`src/rtl/tlb_set_ctrl.sv`:
```
// Lookup/refill controller for a set-associative TLB: owns valid/tag/PPN state,
// serves hits from storage and refills misses through the page-table walker.
module tlb_set_ctrl #(
  parameter int SETS  = 4,
  parameter int WAYS  = 2,
  parameter int VPN_W = 20,
  parameter int PPN_W = 20
) (
  input  logic             clk,
  input  logic             rst_n,
  input  logic             req_valid,
  output logic             req_ready,
  input  logic [VPN_W-1:0] req_vpn,
  output logic             resp_valid,
  input  logic             resp_ready,
  output logic [PPN_W-1:0] resp_ppn,
  output logic             resp_hit,
  output logic             resp_fault,
  output logic             walk_req_valid,
  input  logic             walk_req_ready,
  output logic [VPN_W-1:0] walk_req_vpn,
  input  logic             walk_resp_valid,
  input  logic [PPN_W-1:0] walk_resp_ppn,
  input  logic             walk_resp_fault,
  input  logic             flush,
  output logic             busy
);

  localparam int IDX_W = $clog2(SETS);
  localparam int TAG_W = VPN_W - IDX_W;
  localparam int WAY_W = (WAYS > 1) ? $clog2(WAYS) : 1;

  typedef enum logic [2:0] {
    IDLE      = 3'd0,
    LOOKUP    = 3'd1,
    WALK_REQ  = 3'd2,
    WALK_WAIT = 3'd3,
    FILL      = 3'd4,
    RESP      = 3'd5
  } state_t;

  state_t            state_r;
  logic [WAYS-1:0]   valid_r [SETS];
  logic [TAG_W-1:0]  tag_r   [SETS][WAYS];
  logic [PPN_W-1:0]  ppn_r   [SETS][WAYS];
  logic [WAY_W-1:0]  ptr_r   [SETS];
  logic [VPN_W-1:0]  vpn_r;
  logic [PPN_W-1:0]  fill_ppn_r;
  logic              flush_pending_r;

  logic [IDX_W-1:0]  set_s;
  logic [TAG_W-1:0]  tag_s;
  logic [WAYS-1:0]   hit_vec_s;
  logic              hit_s;
  logic [PPN_W-1:0]  hit_ppn_s;
  logic [WAYS-1:0]   inv_s;
  logic              have_inv_s;
  logic [WAY_W-1:0]  victim_s;
  logic [WAY_W-1:0]  ptr_next_s;

  assign set_s = vpn_r[IDX_W-1:0];
  assign tag_s = vpn_r[VPN_W-1:IDX_W];

  // Tag compare across the set; at most one way can match, so the PPN is an OR-merge
  always_comb begin
    hit_vec_s = '0;
    hit_ppn_s = '0;
    for (int w = 0; w < WAYS; w++) begin
      hit_vec_s[w] = valid_r[set_s][w] && (tag_r[set_s][w] == tag_s);
      hit_ppn_s    = hit_ppn_s | (hit_vec_s[w] ? ppn_r[set_s][w] : {PPN_W{1'b0}});
    end
    hit_s = |hit_vec_s;
  end

  // Victim selection: lowest invalid way, else the round-robin pointer
  always_comb begin
    inv_s      = ~valid_r[set_s];
    have_inv_s = |inv_s;
    victim_s   = ptr_r[set_s];
    for (int w = WAYS - 1; w >= 0; w--) begin
      victim_s = inv_s[w] ? WAY_W'(w) : victim_s;
    end
    ptr_next_s = (ptr_r[set_s] == WAY_W'(WAYS - 1)) ? {WAY_W{1'b0}} : (ptr_r[set_s] + WAY_W'(1));
  end

  assign req_ready = rst_n && (state_r == IDLE) && !flush && !flush_pending_r;
  assign busy      = (state_r != IDLE) || flush_pending_r;

  // Control FSM together with storage updates and registered response/walk outputs
  always_ff @(posedge clk or negedge rst_n) begin
    if (!rst_n) begin
      state_r         <= IDLE;
      vpn_r           <= '0;
      fill_ppn_r      <= '0;
      flush_pending_r <= 1'b0;
      resp_valid      <= 1'b0;
      resp_ppn        <= '0;
      resp_hit        <= 1'b0;
      resp_fault      <= 1'b0;
      walk_req_valid  <= 1'b0;
      walk_req_vpn    <= '0;
      for (int s = 0; s < SETS; s++) begin
        valid_r[s] <= '0;
        ptr_r[s]   <= '0;
        for (int w = 0; w < WAYS; w++) begin
          tag_r[s][w] <= '0;
          ppn_r[s][w] <= '0;
        end
      end
    end else begin
      case (state_r)
        IDLE: begin
          if (flush || flush_pending_r) begin
            for (int s = 0; s < SETS; s++) begin
              valid_r[s] <= '0;
              ptr_r[s]   <= '0;
            end
            flush_pending_r <= 1'b0;
          end else if (req_valid) begin
            vpn_r   <= req_vpn;
            state_r <= LOOKUP;
          end else begin
            state_r <= IDLE;
          end
        end
        LOOKUP: begin
          if (hit_s) begin
            resp_ppn   <= hit_ppn_s;
            resp_hit   <= 1'b1;
            resp_fault <= 1'b0;
            resp_valid <= 1'b1;
            state_r    <= RESP;
          end else begin
            walk_req_valid <= 1'b1;
            walk_req_vpn   <= vpn_r;
            state_r        <= WALK_REQ;
          end
        end
        WALK_REQ: begin
          if (walk_req_ready) begin
            walk_req_valid <= 1'b0;
            state_r        <= WALK_WAIT;
          end else begin
            state_r <= WALK_REQ;
          end
        end
        WALK_WAIT: begin
          if (walk_resp_valid && walk_resp_fault) begin
            resp_ppn   <= '0;
            resp_hit   <= 1'b0;
            resp_fault <= 1'b1;
            resp_valid <= 1'b1;
            state_r    <= RESP;
          end else if (walk_resp_valid) begin
            fill_ppn_r <= walk_resp_ppn;
            state_r    <= FILL;
          end else begin
            state_r <= WALK_WAIT;
          end
        end
        FILL: begin
          valid_r[set_s][victim_s] <= 1'b1;
          tag_r[set_s][victim_s]   <= tag_s;
          ppn_r[set_s][victim_s]   <= fill_ppn_r;
          if (!have_inv_s) begin
            ptr_r[set_s] <= ptr_next_s;
          end else begin
            ptr_r[set_s] <= ptr_r[set_s];
          end
          resp_ppn   <= fill_ppn_r;
          resp_hit   <= 1'b0;
          resp_fault <= 1'b0;
          resp_valid <= 1'b1;
          state_r    <= RESP;
        end
        RESP: begin
          if (resp_ready) begin
            resp_valid <= 1'b0;
            state_r    <= IDLE;
          end else begin
            state_r <= RESP;
          end
        end
        default: begin
          state_r <= IDLE;
        end
      endcase
      // A flush arriving mid-transaction is deferred to the next IDLE cycle
      if ((state_r != IDLE) && flush) begin
        flush_pending_r <= 1'b1;
      end
    end
  end

endmodule

```
`config.mk`:
```
export PLATFORM = ihp-sg13g2
export DESIGN_NAME = tlb_set_ctrl
export DESIGN_NICKNAME = d
export VERILOG_FILES = /design/src/rtl/tlb_set_ctrl.sv
export SDC_FILE = /design/constraint.sdc
export NUM_CORES = 1
export LEC_CHECK = 0
export ABC_CLOCK_PERIOD_IN_PS = 4200
export BUFFER_PORTS_ARGS = -buffer_cell sg13g2_buf_2
export CORE_ASPECT_RATIO = 1.4
export CORE_MARGIN = 25
export CORE_UTILIZATION = 50
export DETAILED_ROUTE_END_ITERATION = 16
export PLACE_DENSITY = 0.73
export SLEW_MARGIN = 20
export SYNTH_ARGS = -nofsm -noshare
export SYNTH_HDL_FRONTEND = slang
export SYNTH_SLANG_ARGS = --single-unit
```
`constraint.sdc`:
```
create_clock -name clk -period 4.2 [get_ports clk]
set_input_delay 0.21 -clock clk [delete_from_list [all_inputs] [get_ports clk]]
set_output_delay 0.21 -clock clk [all_outputs]
set_load 0.05 [all_outputs]
```
After elaboration in Yosys (flattened, before gate mapping)
Cells that the tools add are included.
W data, S select, Z words.
- register bits: 404
- input bits: 48
- output and inout port bits: 46
- logic and storage cells: 160
- add/sub/neg operators: 1
- magnitude comparators: 6
- equality and inequality tests: 14
- multiplexer cells: 65
- bitwise gates (word level): 8
- reduce and logical (&&, ||, !) cells: 32
- operators by type and width (kind ; count):
    $bwmux W160 ; 1
    $bwmux W144 ; 1
    $mux W40 ; 3
    $mux W36 ; 3
    $mux W20 ; 5
    $bmux W40 S2 ; 1
    $demux W40 S2 ; 1
    $bmux W36 S2 ; 1
    $demux W36 S2 ; 1
    $pmux W20 S3 ; 1
    $eq A18 B18 Y1 ; 2
    $demux W20 S1 ; 1
    $or A20 B20 Y20 ; 1
    $mux W1 ; 19
    $demux W18 S1 ; 1
    $mux W18 ; 1
    $pmux W3 S6 ; 1
    $pmux W8 S2 ; 1
    $mux W3 ; 5
    $ne A2 B2 Y1 const B ; 6
    $reduce_and A3 Y1 ; 4
    $logic_and A1 B1 Y1 ; 10
    $bwmux W4 ; 2
    $mux W4 ; 2
    36 further kinds ; 52

Logic depth before layout (Yosys ltp)
Gate-level depths: netlist of run 1.
- depth after elaboration: 15
- depth in mapped cells: 12
- depth with buffers taken out: 7

Worst setup path after synthesis of run 1
Ideal clock, no wire load.
- kind: reg2reg
- start point: reg vpn_r[0]
- end point: reg ppn_r[110] (netlist bit)
- setup time: 122 ps
- arrival: 1510 ps
- data required time: 4078 ps
- path slack: 2568 ps
- cell stages (with the launch flop): 11
- path buffers: 5
- period minus slack after synthesis: 1632 ps
- cell sequence: dfrbpq_1 -> buf_8 -> buf_4 -> mux4_1 -> nand2b_1 -> and2_1 -> buf_2 -> nor3_2 -> buf_2 -> buf_2 -> mux2_1
- cells in the longest elaborated chain, start to end: 15
- elaborated cells on any way between the ends: 22
- those cells by class: order compare: 4; mux: 13; bitwise: 3; reduce/logical: 2
- ends and longest elaborated chain (what ; RTL line ; source):
    start: declaration ; 47 ; logic [VPN_W-1:0] vpn_r;
    start signal: assignment ; 120 ; vpn_r <= req_vpn;
    $not A2 Y3 (implied by the code) * ; 77, 79, 164 ;
    $bmux W2 S2 ; 77 ; inv_s = ~valid_r[set_s];
    $mux W2 (implied by the code) (2 in a row) ; 77 ;
    $not A2 Y2 ; 77 ;
    $mux W1 (2 in a row) ; 81 ; victim_s = inv_s[w] ? WAY_W'(w) : victim_s;
    $not A1 Y2 (implied by the code) ; 164 ; ppn_r[set_s][victim_s] <= fill_ppn_r;
    $ge A2 B2 Y1 (implied by the code) or $lt A2 B1 Y1 (tied branches) ; 164 ;
    $logic_and A1 B1 Y1 (implied by the code) ; 164 ;
    $mux W20 (implied by the code) ; 164 ;
    $demux W20 S1 ; 164 ;
    $mux W40 (implied by the code) ; 164 ;
    $demux W40 S2 * ; 164 ;
    $bwmux W160 * ; 164 ;
    end signal: indexed assignment ; 164 ;
    end: declaration ; 45 ; logic [PPN_W-1:0] ppn_r [SETS][WAYS];
Every way passes the cells marked *; elsewhere a longest branch is shown, timed or not. The select of a mux whose other input is x is not followed.
A chain may end at the register's enable or synchronous reset.

Worst setup path after layout of run 1
- start point: reg vpn_r[0]
- end point: reg walk_req_vpn[4]
- cells in the longest elaborated chain, start to end: 9
- elaborated cells on any way between the ends: 14
- those cells by class: eq/ne: 2; mux: 6; bitwise: 2; reduce/logical: 4
- ends and longest elaborated chain (what ; RTL line ; source):
    $not A2 Y3 (implied by the code) * ; 69 ; hit_vec_s[w] = valid_r[set_s][w] && (tag_r[set_s][w] == tag_s);
    $bmux W36 S2 ; 69 ;
    $mux W36 (implied by the code) (2 in a row) ; 69 ;
    $eq A18 B18 Y1 ; 69 ;
    $logic_and A1 B1 Y1 ; 69 ;
    $reduce_or A2 Y1 * ; 72 ; hit_s = |hit_vec_s;
    $not A1 Y1 (no line) * ; -- ;
    $reduce_and A2 Y1 (no line) * ; -- ;
    end signal: assignment ; 135 ; walk_req_vpn <= vpn_r;
    end: declaration ; 21 ; output logic [VPN_W-1:0] walk_req_vpn,
Marks and branches as above.

==> results.rst, run 1 <==
.. list-table::
   :header-rows: 1

   * - Metric
     - Value
   * - Outcome
     - finished, final reports clean
   * - Yosys top cell by area
     - dfrbpq_1
   * - Clock sink count
     - roughly 400
   * - Number of tap cells inserted
     - 0
   * - Number of buffer cells added on primary ports
     - 93
   * - Crit path largest cell delay
     - 0.34 ns
   * - Synthesis-to-finish area growth
     - 12.55%
   * - Remaining design rule violation count
     - 0
   * - Total CTS buffers
     - 60
   * - Count leader, synth
     - dfrbpq_1
   * - Number of distinct standard cells referenced by the synthesized netlist
     - 30
   * - DRC marker count from the first detailed-route iteration
     - slightly above 600
   * - Setup skew after layout
     - 0.006477 ns
   * - Minimum clock period after layout
     - 2.938 ns
   * - Fillers
     - 3141
   * - Cell class contributing the biggest share of worst-path delay
     - buffers and inverters
   * - Dominant synthesized flop cell
     - dfrbpq_1
   * - Routed wirelength normalized by instance count
     - 41.16 um
   * - Startpoint class of the critical path
     - flip-flop
   * - Number of standard-cell rows in the floorplan
     - 80
   * - Setup repair after global routing missed its margin
     - no
   * - IR drop worst, VDD
     - around 0.0067 V
   * - WP buf/inv
     - 5
   * - Synth top cells by count
     - dfrbpq_1, mux2_1, buf_1, mux4_1, nand4_1
   * - Ratio of final minimum period to clock period
     - 0.6996
   * - Worst skew pair latency
     - between 0.2 and 0.3 ns
   * - IO Count
     - 94
   * - WP data required
     - between 4 and 5 ns
   * - Transition time at the pin with the least slew margin
     - 0.8077 ns
   * - Cell-by-cell trace of the critical path
     - buf_2 > buf_2 > buf_1 > mux4_1 > o21ai_1 > or4_1 > nor3_2 > buf_1 > a221oi_1 > nand2_2 > buf_1 > mux2_1
   * - Number of hold buffers added after CTS
     - 0
   * - Post-CTS Setup Bufs
     - 0
   * - Post-Route Setup TNS
     - 0 ns
   * - Fraction of layout instances using a drive strength above 1
     - 0.1162
   * - Crit path DAT
     - between 3 and 4 ns
   * - Number of antenna repair diodes
     - 0
   * - Metal3 usage in global routing
     - 0.1336
   * - Number of vias after detailed routing
     - about 11k
   * - Final setup fails
     - 0
   * - Metal4 track demand over resource in global routing
     - 0.0004486
   * - Buffer levels on the longest clock path
     - 3
   * - CTS root buffer
     - buf_16
   * - Die span in x
     - around 270 um
   * - Global-route wire length before repair
     - 91580 um
   * - Cell area after synthesis
     - between 0.03 and 0.04 mm2
   * - Fmax achieved
     - around 340 MHz
   * - Max-cap viol count
     - 0
   * - Pre-antenna DRT Iters
     - 4
   * - Pins over their fanout limit
     - 0
   * - GR Util All Layers
     - 0.08279
   * - Path type of the worst setup path
     - flip-flop to flip-flop
   * - Post-cts resize count
     - 0
   * - Core area
     - approximately 0.066 mm2
   * - Starting density of the core
     - 0.5060
   * - WHS
     - 0.1100 ns
   * - Type of the tightest min-delay check
     - primary input to flip-flop
   * - Number of antenna violations at the first check in global routing
     - 0
   * - Largest net degree at the start of global routing
     - 9
   * - Final standard cell area without fillers
     - roughly 0.037 mm2
   * - Metal2 usage in global routing
     - 0.2041
   * - Number of hold violations in the final report
     - 0
   * - Static leakage
     - between 2000 and 2500 nW
   * - Number of pins with negative max-slew slack in the final report
     - 0
   * - Critical Path Most Common Cell
     - buf_1
   * - Pwr Density
     - 370.8 mW/mm2
   * - Post-layout total power
     - around 14 mW
   * - Layer with the highest usage after global routing
     - Metal2
   * - DR vias/cell
     - ~7.4
   * - Vias in the first global route
     - 11.99k
   * - Placer Congestion
     - about 0.50
   * - Clock tree from TritonCTS
     - done
   * - Net count after synthesis
     - 1277
   * - Master of the slowest instance on the critical path
     - a221oi_1
   * - Part of the Yosys area used for sequential elements
     - 0.5949
   * - Endpoint type of the worst setup path
     - flip-flop
   * - Slew headroom
     - 0.6779
   * - Post-DP HPWL
     - about 45000 um
   * - Chip Height
     - between 300 and 400 um
   * - Cell types with the largest area share after synthesis
     - dfrbpq_1, mux2_1, mux4_1
   * - Post-layout net count
     - approximately 1.5k
   * - Sum of overflow across all layers after global routing
     - 0
   * - Share of Yosys cell area claimed by the top area cell type
     - 0.5949
   * - Worst-path fanout max
     - 8
   * - Number of synthesized register bits
     - 404
   * - Ys Warns
     - 1
   * - Number of instances in the synthesized netlist
     - approximately 1.2k
   * - Clock-pin slew on the worst setup and hold paths
     - 0.03 ns
   * - Mean cell area of the mapped netlist
     - around 27 um2
   * - CTS HTree Levels
     - 3
   * - Final wirelength
     - between 60000 and 70000 um
   * - Total die area
     - 0.09520 mm2
   * - Area after DPL
     - approximately 0.034 mm2
   * - Antenna-violating nets left
     - 0
## worst reg2reg max path, delay by kind of cell (launching register included)
kind	cells	stage delay, ns
DFF	1	0.33
buffers and inverters	5	1.08
muxes	2	0.46
and+or+nand+nor	3	0.51
AOI/OAI and AO/OA	2	0.45
## worst paths after layout
kind / endpoint / startpoint / slack (ns) / cells after the start
hold / removal: fill_ppn_r[17] / walk_resp_ppn[17] / 0.11 / 2
setup / recovery: walk_req_vpn[4] / vpn_r[0] / 1.26 / 12
hold reg to reg: ptr_r[1] / ptr_r[1] / 0.29 / 2
min in group asynchronous: vpn_r[5] / rst_n / 0.18 / 1
max in group asynchronous: fill_ppn_r[5] / rst_n / 2.79 / 6
setup reg to reg: walk_req_vpn[4] / vpn_r[0] / 1.26 / 12
## report_power, final
group          switching, mW  total [mW]  internal, mW
clock                   1.14        3.39          2.25
combinational           1.45        3.23          1.79
sequential             0.525        7.26          6.74
total                   3.11        13.9          10.8
## cell usage in the layout (no fill, tap or decap)
| cell type | n |
|---|---|
| nor2_1 | 11 |
| nor3_1 | 4 |
| a21o_1 | 5 |
| a221oi_1 | 1 |
| and2_1 | 1 |
| nor2b_1 | 5 |
| nand2_1 | 33 |
| nand2b_1 | 7 |
| xor2_1 | 7 |
| dfrbpq_1 | 404 |
| inv_4 | 1 |
| nor4_2 | 1 |
| nand2_2 | 1 |
| buf_16 | 65 |
| inv_1 | 13 |
| nand3_1 | 32 |
| a21oi_1 | 10 |
| nand4_1 | 49 |
| nand3b_1 | 1 |
| mux4_1 | 76 |
| buf_2 | 100 |
| a22oi_1 | 2 |
| mux2_1 | 388 |
| buf_1 | 201 |
| or4_1 | 1 |
| o21ai_1 | 15 |
| and3_1 | 1 |
| xnor2_1 | 32 |
| or2_1 | 1 |
| nor3_2 | 3 |
## sequential cells by signal (all words and copies together), names as in the netlist
| name | flops |
|---|---|
| ppn_r | 160 |
| tag_r | 144 |
| fill_ppn_r | 20 |
| resp_ppn | 20 |
| vpn_r | 20 |
| walk_req_vpn | 20 |
| valid_r | 8 |
| ptr_r | 4 |
| state_r | 3 |
| flush_pending_r | 1 |
| resp_fault | 1 |
| resp_hit | 1 |
| resp_valid | 1 |
| walk_req_valid | 1 |
## metal layers
metal	vias up	routed length, um
Metal1	5369	-
Metal2	5324	31830
Metal3	163	27760
Metal4	2	960
Metal5	-	2
## stage by stage
| stage | std cells | util | setup slack [ns] |
|---|---|---|---|
| floorplan | 1229 | - | 2.568 |
| global placement | 1405 | 0.5244 | 1.264 |
| detailed placement | 1405 | 0.5244 | 1.251 |
| CTS | 1471 | 0.5695 | 1.229 |
| global route | 1471 | 0.5695 | 1.076 |
| finish | 1471 | 0.5695 | 1.262 |
## cell type report
type / instances / area, um2 / share of cell area
sequential: 404 / 19790 / 0.5286
multi-input combinational: 687 / 12260 / 0.3273
clock buffer: 65 / 2948 / 0.07874
timing repair buffer: 301 / 2366 / 0.06319
inverter: 13 / 70.76 / 0.001890
clock inverter: 1 / 10.89 / 0.0002907
## kinds of logic (layout without fill, tap and decap cells)
family,Yosys count,after routing,share of synthesized area
simple gates,151,151,0.04292
buf+inv,138,380,0.03670
compound gates,33,33,0.009815
xor+xnor,39,39,0.01702
mux,464,464,0.2986
flops,404,404,0.5949
Power figures use the tool's default switching activity.
==> inputs of run 2 (changes only) <==
--- a/config.mk
+++ b/config.mk
@@ -5,13 +5,14 @@
 export SDC_FILE = /design/constraint.sdc
 export NUM_CORES = 1
 export LEC_CHECK = 0
-export ABC_CLOCK_PERIOD_IN_PS = 4200
+export ABC_AREA = 1
+export ABC_CLOCK_PERIOD_IN_PS = 2600
 export BUFFER_PORTS_ARGS = -buffer_cell sg13g2_buf_2
 export CORE_ASPECT_RATIO = 1.4
 export CORE_MARGIN = 25
 export CORE_UTILIZATION = 50
 export DETAILED_ROUTE_END_ITERATION = 16
-export PLACE_DENSITY = 0.73
+export PLACE_DENSITY = 0.75
 export SLEW_MARGIN = 20
 export SYNTH_ARGS = -nofsm -noshare
 export SYNTH_HDL_FRONTEND = slang
==> constraint.sdc (replaced) <==
create_clock -name clk -period 2.6 [get_ports clk]
set_input_delay 0.13 -clock clk [delete_from_list [all_inputs] [get_ports clk]]
set_output_delay 0.13 -clock clk [all_outputs]
set_load 0.05 [all_outputs]
==> results.rst, run 2 <==
.. list-table::
   :header-rows: 1

   * - Metric
     - Value
   * - Outcome
     - finished, final reports clean
   * - Startpoint class of the critical path
     - flip-flop
   * - Cell-by-cell trace of the critical path
     - nor2_2 > buf_1 > buf_1 > nand2_1 > nand2_1 > nor2_1 > xnor2_1 > nor2_2 > nand2_1 > nor2_2 > nand3_1 > nand3_1 > buf_4 > nand2_2 > nor2b_2 > buf_8 > buf_1 > nand2_2 > nand2_2
   * - Max-cap viol count
     - 0 (unchanged)
   * - Dominant synthesized flop cell
     - dfrbpq_1
   * - Clock-pin slew on the worst setup and hold paths
     - 0.03 ns (about the same)
   * - Share of Yosys cell area claimed by the top area cell type
     - 0.5579 (-0.03704)
   * - Pre-antenna DRT Iters
     - 5 (+1)
   * - CTS root buffer
     - buf_16
   * - Post-layout total power
     - 22.84 mW (+65%)
   * - Die span in x
     - 275.1 um (+2.7%)
   * - Commonest non-fill, non-tap cells in the layout
     - nand2_1, dfrbpq_1, o21ai_1
   * - Number of instances in the synthesized netlist
     - 2231 (+82%)
   * - Remaining design rule violation count
     - 0 (unchanged)
   * - Pwr Density
     - 564.1 mW/mm2 (+52%)
   * - GR Util All Layers
     - 0.1008 (+0.01802)
   * - Number of tap cells inserted
     - 0 (unchanged)
   * - Synth top cells by count
     - nand2_1, dfrbpq_1, o21ai_1, nor2_1, nand3_1
   * - Largest net degree at the start of global routing
     - 9 (unchanged)
   * - Sum of overflow across all layers after global routing
     - 0 (unchanged)
   * - Number of buffer cells added on primary ports
     - 93 (unchanged)
   * - Number of synthesized register bits
     - 404 (unchanged)
   * - Global-route wire length before repair
     - 120000 um (+31%)
   * - Post-layout net count
     - 2629 (+74%)
   * - Setup skew after layout
     - 0.009336 ns (+0.002858 ns)
   * - Synthesis-to-finish area growth
     - 14.13%
   * - Clock tree from TritonCTS
     - done
   * - Worst skew pair latency
     - 0.29 ns (about the same)
   * - Number of vias after detailed routing
     - 17.23k (+59%)
   * - Master of the slowest instance on the critical path
     - dfrbpq_1
   * - Combinational Power Share
     - 0.243 (+0.010)
   * - Routed wirelength normalized by instance count
     - 30.22 um (-27%)
   * - WP buf/inv
     - 5 (unchanged)
   * - Worst-path fanout max
     - 8 (unchanged)
   * - Core area
     - 0.06963 mm2 (+5.9%)
   * - Clock sink count
     - 404 (unchanged)
   * - Post-DP HPWL
     - 59440 um (+32%)
   * - Count leader, synth
     - nand2_1
   * - Cell class contributing the biggest share of worst-path delay
     - simple AND/OR/NAND/NOR gates
   * - Yosys top cell by area
     - dfrbpq_1
   * - Total die area
     - 0.1005 mm2 (+5.5%)
   * - DR vias/cell
     - 6.667 (-9.7%)
   * - Setup slack of the worst register-to-register path
     - 0.16 ns (-1.10 ns)
   * - Slew headroom
     - 0.7609 (+0.08307)
   * - Total CTS buffers
     - 60 (unchanged)
   * - Ys Warns
     - 1 (unchanged)
   * - Ratio of final minimum period to clock period
     - 0.9390 (+0.2394)
   * - Number of hold violations in the final report
     - 0 (unchanged)
   * - Portion of total power attributed to the clock network
     - 0.240 (-0.004)
   * - Internal power component
     - 16.41 mW (+52%)
   * - Net switching power
     - 6.430 mW (+110%)
   * - CTS HTree Levels
     - 3 (unchanged)
   * - Type of the tightest min-delay check
     - primary input to flip-flop
   * - Most frequent standard cell in the layout excluding fill and tap cells
     - nand2_1
   * - Crit path largest cell delay
     - 0.31 ns (-0.03 ns)
   * - Register containing the most flip-flops in the final layout
     - ppn_r
   * - Fraction of layout instances using a drive strength above 1
     - 0.1211 (+0.004836)
   * - Placed insts
     - 2480 (+77%)
   * - Core occupancy in the finished layout
     - 0.5816 (+0.01211)
   * - IR drop worst, VDD
     - 0.007602 V (+14%)
   * - Cell types with the largest area share after synthesis
     - dfrbpq_1, nand2_1, o21ai_1
   * - IO Count
     - 94 (unchanged)
   * - Area after DPL
     - 0.03694 mm2 (+7.1%)
   * - Crit path DAT
     - 2.61 ns (-0.49 ns)
   * - Placer Congestion
     - 0.5625 (+13%)
   * - Mean cell area of the mapped netlist
     - 15.90 um2 (-41%)
   * - Part of the total power dissipated in sequential elements
     - 0.517 (-0.006)
   * - Pins over their fanout limit
     - 0 (unchanged)
   * - Number of distinct standard cells referenced by the synthesized netlist
     - 26 (-13%)
   * - Chip Height
     - 365.2 um (+2.8%)
   * - Transition time at the pin with the least slew margin
     - 0.5994 ns (-0.2083 ns)
   * - WP data required
     - 2.77 ns (-1.59 ns)
   * - Top flop regs
     - ppn_r (160), tag_r (144)
   * - Minimum clock period after layout
     - 2.441 ns (-0.4970 ns)
   * - Starting density of the core
     - 0.5096 (+0.003603)
   * - Cell area after synthesis
     - 0.03548 mm2 (+6.6%)
   * - Path type of the worst setup path
     - flip-flop to flip-flop
   * - Fmax achieved
     - 409.6 MHz (+20%)
   * - Number of antenna violations at the first check in global routing
     - 0 (unchanged)
   * - Max reg flops
     - 160 (unchanged)
   * - Net count after synthesis
     - 2279 (+78%)
   * - DRC marker count from the first detailed-route iteration
     - 1165 (+89%)
   * - Buffer levels on the longest clock path
     - 3 (unchanged)
   * - Endpoint type of the worst setup path
     - flip-flop
   * - Final setup fails
     - 0 (unchanged)
   * - Post-Layout Cell Count
     - 2585 (+76%)
   * - Antenna-violating nets left
     - 0 (unchanged)
   * - Final wirelength
     - 78120 um (+29%)
   * - Number of antenna repair diodes
     - 0 (unchanged)
   * - Static leakage
     - 2083 nW (+1.0%)
   * - Number of pins with negative max-slew slack in the final report
     - 0 (unchanged)
   * - Setup repair after global routing missed its margin
     - no
   * - Vias in the first global route
     - 16.92k (+41%)
   * - Final standard cell area without fillers
     - 0.04049 mm2 (+8.1%)
   * - Number of standard-cell rows in the floorplan
     - 82 (+2.5%)
   * - Sw Ratio
     - 0.2815 (+0.05753)
   * - Part of the Yosys area used for sequential elements
     - 0.5579 (-0.03704)
[run 2: worst paths after layout]
kind | depth (start not counted) | start | to
min reg2reg | 2 | tag_r[81] | tag_r[81]
min in group asynchronous | 2 | rst_n | ppn_r[146]
max in group asynchronous | 5 | rst_n | tag_r[76]
max reg2reg | 19 | vpn_r[0] | resp_ppn[16]
min | 3 | req_vpn[3] | vpn_r[3]
max | 19 | vpn_r[0] | resp_ppn[16]
[run 2: timing repair]
item | in CTS | in global routing
hold buffers | 30 | 0
setup buffers | 1 | 8
hold endpoints to repair | 30 | 0
setup endpoints to repair | 9 | 204
resized for setup | 1 | 9
pin swaps | 0 | 4
[run 2: per-stage QoR]
| stage | TNS, ns | setup WS, ns | hold slack (ns) |
|---|---|---|---|
| CTS | 0 | 0.005489 | 0.001974 |
| detailed placement | -0.3247 | -0.05575 | 0.2806 |
| global route | 0 | 0.02240 | 0.005133 |
| global placement | 0 | 0.0006524 | 0.2759 |
| floorplan | 0 | 0.9702 | 0.2270 |
| finish | 0 | 0.1586 | 0.03573 |
[run 2: layout make-up]
| type | count | area, um2 |
|---|---|---|
| Timing Repair Buffer | 461 | 4021 |
| Sequential cell | 404 | 19790 |
| Clock inverter | 1 | 10.89 |
| Multi-Input combinational cell | 1570 | 13240 |
| Fill cell | 3622 | 29140 |
| Inverter | 84 | 480.8 |
| Clock buffer | 65 | 2948 |
[run 2: kinds of logic after synthesis]
| family | count (synthesis) | synth area share |
|---|---|---|
| simple gates | 1064 | 0.2360 |
| compound gates | 487 | 0.1291 |
| flops | 404 | 0.5579 |
| buf+inv | 257 | 0.06920 |
| xor+xnor | 19 | 0.007774 |
[run 2: power groups by stage]
stage	combinational (mW)	sequential [mW]	clock [mW]
finish	5.54	11.8	5.49
global route	6.08	11.9	5.70
CTS	5.46	11.8	5.50
detailed placement	5.39	11.9	0
global placement	5.27	11.8	0
floorplan	3.50	12.0	0
[run 2: tightest hold or removal path: stages]
cell and delay [ns]:
buf_2 0.05, nor2_1 0.04, a21oi_1 0.04
[run 2: layer usage]
metal	track usage	routed length [um]
Metal3	0.1422	31240
Metal5	0	60
Metal4	0.007483	5784
Metal2	0.2682	41030
==> inputs of run 3 (changes only) <==
--- a/config.mk
+++ b/config.mk
@@ -12,7 +12,10 @@
 export CORE_MARGIN = 25
 export CORE_UTILIZATION = 50
 export DETAILED_ROUTE_END_ITERATION = 16
+export GPL_ROUTABILITY_DRIVEN = 0
+export MAX_ROUTING_LAYER = Metal4
 export PLACE_DENSITY = 0.75
+export RECOVER_POWER = 100
 export SLEW_MARGIN = 20
 export SYNTH_ARGS = -nofsm -noshare
 export SYNTH_HDL_FRONTEND = slang
==> results.rst, run 3 (same netlist as run 2, synthesis figures left out) <==
.. list-table::
   :header-rows: 1

   * - Metric
     - Value
   * - Setup repair after global routing missed its margin
     - no
   * - IO Count
     - 94 (unchanged)
   * - Outcome
     - finished, final reports clean
   * - Crit path largest cell delay
     - 0.26 ns (-0.05 ns)
   * - Final standard cell area without fillers
     - 0.04031 mm2 (-0.45%)
   * - Number of tap cells inserted
     - 0 (unchanged)
   * - Post-layout total power
     - 22.75 mW (-0.41%)
   * - Synthesis-to-finish area growth
     - 13.62%
   * - Minimum clock period after layout
     - 2.411 ns (-0.03008 ns)
   * - Buffer levels on the longest clock path
     - 3 (unchanged)
   * - Master of the slowest instance on the critical path
     - dfrbpq_1
   * - Register containing the most flip-flops in the final layout
     - ppn_r
   * - Remaining design rule violation count
     - 0 (unchanged)
   * - Startpoint class of the critical path
     - flip-flop
   * - Vias in the first global route
     - 16.96k (+0.23%)
   * - CTS HTree Levels
     - 3 (unchanged)
   * - Static leakage
     - 2083 nW (about the same)
   * - Total die area
     - 0.1005 mm2 (unchanged)
   * - Post-layout net count
     - 2626 (-0.11%)
   * - Number of buffer cells added on primary ports
     - 93 (unchanged)
   * - Number of vias after detailed routing
     - 17.24k (+0.023%)
   * - Top flop regs
     - ppn_r (160), tag_r (144)
   * - Transition time at the pin with the least slew margin
     - 0.5955 ns (-0.003882 ns)
   * - Clock tree from TritonCTS
     - done
   * - WP data required
     - 2.74 ns (-0.03 ns)
   * - IR drop worst, VDD
     - 0.007554 V (-0.64%)
   * - Antenna-violating nets left
     - 0 (unchanged)
   * - Fraction of layout instances using a drive strength above 1
     - 0.09489 (-0.02620)
   * - Area after DPL
     - 0.03694 mm2 (unchanged)
   * - Setup skew after layout
     - 0.008480 ns (-0.0008561 ns)
   * - Largest net degree at the start of global routing
     - 9 (unchanged)
   * - Starting density of the core
     - 0.5096 (unchanged)
   * - Endpoint type of the worst setup path
     - flip-flop
   * - Sum of overflow across all layers after global routing
     - 0 (unchanged)
   * - Routed wirelength normalized by instance count
     - 30.20 um (about the same)
   * - Pwr Density
     - 564.3 mW/mm2 (about the same)
   * - Path type of the worst setup path
     - flip-flop to flip-flop
   * - CTS root buffer
     - buf_16
   * - Final setup fails
     - 0 (unchanged)
   * - Chip Height
     - 365.2 um (unchanged)
   * - Clock-pin slew on the worst setup and hold paths
     - 0.03 ns (about the same)
   * - Commonest non-fill, non-tap cells in the layout
     - nand2_1, dfrbpq_1, o21ai_1
   * - Core area
     - 0.06963 mm2 (unchanged)
   * - GR Util All Layers
     - 0.1396 (+0.03881)
   * - Slew headroom
     - 0.7625 (+0.001549)
   * - Global-route wire length before repair
     - 120600 um (+0.54%)
   * - Final wirelength
     - 77970 um (-0.19%)
   * - DR vias/cell
     - 6.676 (+0.14%)
   * - Total CTS buffers
     - 60 (unchanged)
   * - Crit path DAT
     - 2.56 ns (-0.05 ns)
   * - Type of the tightest min-delay check
     - primary input to flip-flop
   * - Clock sink count
     - 404 (unchanged)
   * - Number of antenna violations at the first check in global routing
     - 0 (unchanged)
   * - Max reg flops
     - 160 (unchanged)
   * - Number of standard-cell rows in the floorplan
     - 82 (unchanged)
   * - Max-cap viol count
     - 0 (unchanged)
   * - Post-DP HPWL
     - 59440 um (unchanged)
   * - Most frequent standard cell in the layout excluding fill and tap cells
     - nand2_1
   * - Pre-antenna DRT Iters
     - 5 (unchanged)
   * - Number of pins with negative max-slew slack in the final report
     - 0 (unchanged)
   * - Core occupancy in the finished layout
     - 0.5790 (-0.002605)
   * - Worst-path fanout max
     - 8 (unchanged)
   * - Cell-by-cell trace of the critical path
     - buf_2 > nor2_2 > buf_2 > buf_1 > buf_1 > a22oi_1 > and2_1 > nand2_1 > nand2_1 > inv_1 > nand2_1 > buf_2 > buf_1 > o21ai_1
   * - Pins over their fanout limit
     - 0 (unchanged)
   * - Ratio of final minimum period to clock period
     - 0.9274 (-0.01157)
   * - Number of hold violations in the final report
     - 0 (unchanged)
   * - DRC marker count from the first detailed-route iteration
     - 1200 (+3.0%)
   * - Worst skew pair latency
     - 0.29 ns (about the same)
   * - Die span in x
     - 275.1 um (unchanged)
   * - Fmax achieved
     - 414.7 MHz (+1.2%)
   * - Number of antenna repair diodes
     - 0 (unchanged)
-- run 3: changes by cell type in the layout (fill, tap and decap cells not counted), sizes merged --
cell and change:
buf -3
-- run 3: path summary, 6_finish.rpt --
path	start	end	slack (ns)	cells past startpoint
min reg2reg	walk_req_vpn[12]	walk_req_vpn[12]	0.28	2
max in group asynchronous	rst_n	tag_r[76]	1.30	5
max reg2reg	vpn_r[1]	ppn_r[88]	0.19	14
max	vpn_r[1]	ppn_r[88]	0.19	14
min in group asynchronous	rst_n	ppn_r[146]	0.38	2
min	req_vpn[3]	vpn_r[3]	0.04	3
-- run 3: worst max-delay path: cells and delay by family (launching register included) --
| family | cells | cell delay, ns |
|---|---|---|
| DFF | 1 | 0.26 |
| AOI/OAI and AO/OA | 2 | 0.22 |
| buffers and inverters | 7 | 1.11 |
| and+or+nand+nor | 5 | 0.66 |
-- run 3: timing repair --
item,in CTS,in global routing
setup buffers,1,5
hold buffers,30,0
pin swaps,0,3
endpoints found under the setup margin,9,204
endpoints found under the hold margin,30,0
resized for setup,1,10
-- run 3: layout make-up --
cell class / instances / area, um2
clock buffer: 65 / 2948
clock inverter: 1 / 10.89
fill: 3662 / 29320
inverter: 84 / 480.8
multi-input combinational: 1570 / 13210
sequential: 404 / 19790
timing repair buffer: 458 / 3866
-- run 3: layer usage --
layer,up-vias,routed length (um),GRT usage
Metal4,0,5610,0.007355
Metal5,-,0,-
Metal1,8308,-,-
Metal3,746,31250,0.1422
Metal2,8183,41110,0.2686
-- run 3: where the power goes --
group / internal, mW / switching (mW)
clock network: 3.63 / 1.86
logic: 1.66 / 3.78
registers: 11.0 / 0.774
total: 16.3 / 6.41
-- run 3: through the flow --
stage / TNS, ns / setup slack [ns] / hold WS [ns] / std cells
6_report: 0 / 0.1887 / 0.03602 / 2582
5_1_grt: 0 / 0.02273 / 0.005133 / 2582
4_1_cts: 0 / 0.005489 / 0.001974 / 2577
3_5_place_dp: -0.3247 / -0.05575 / 0.2806 / 2480
3_3_place_gp: 0 / 0.0006524 / 0.2759 / 2480
2_1_floorplan: 0 / 0.9702 / 0.2270 / 2231
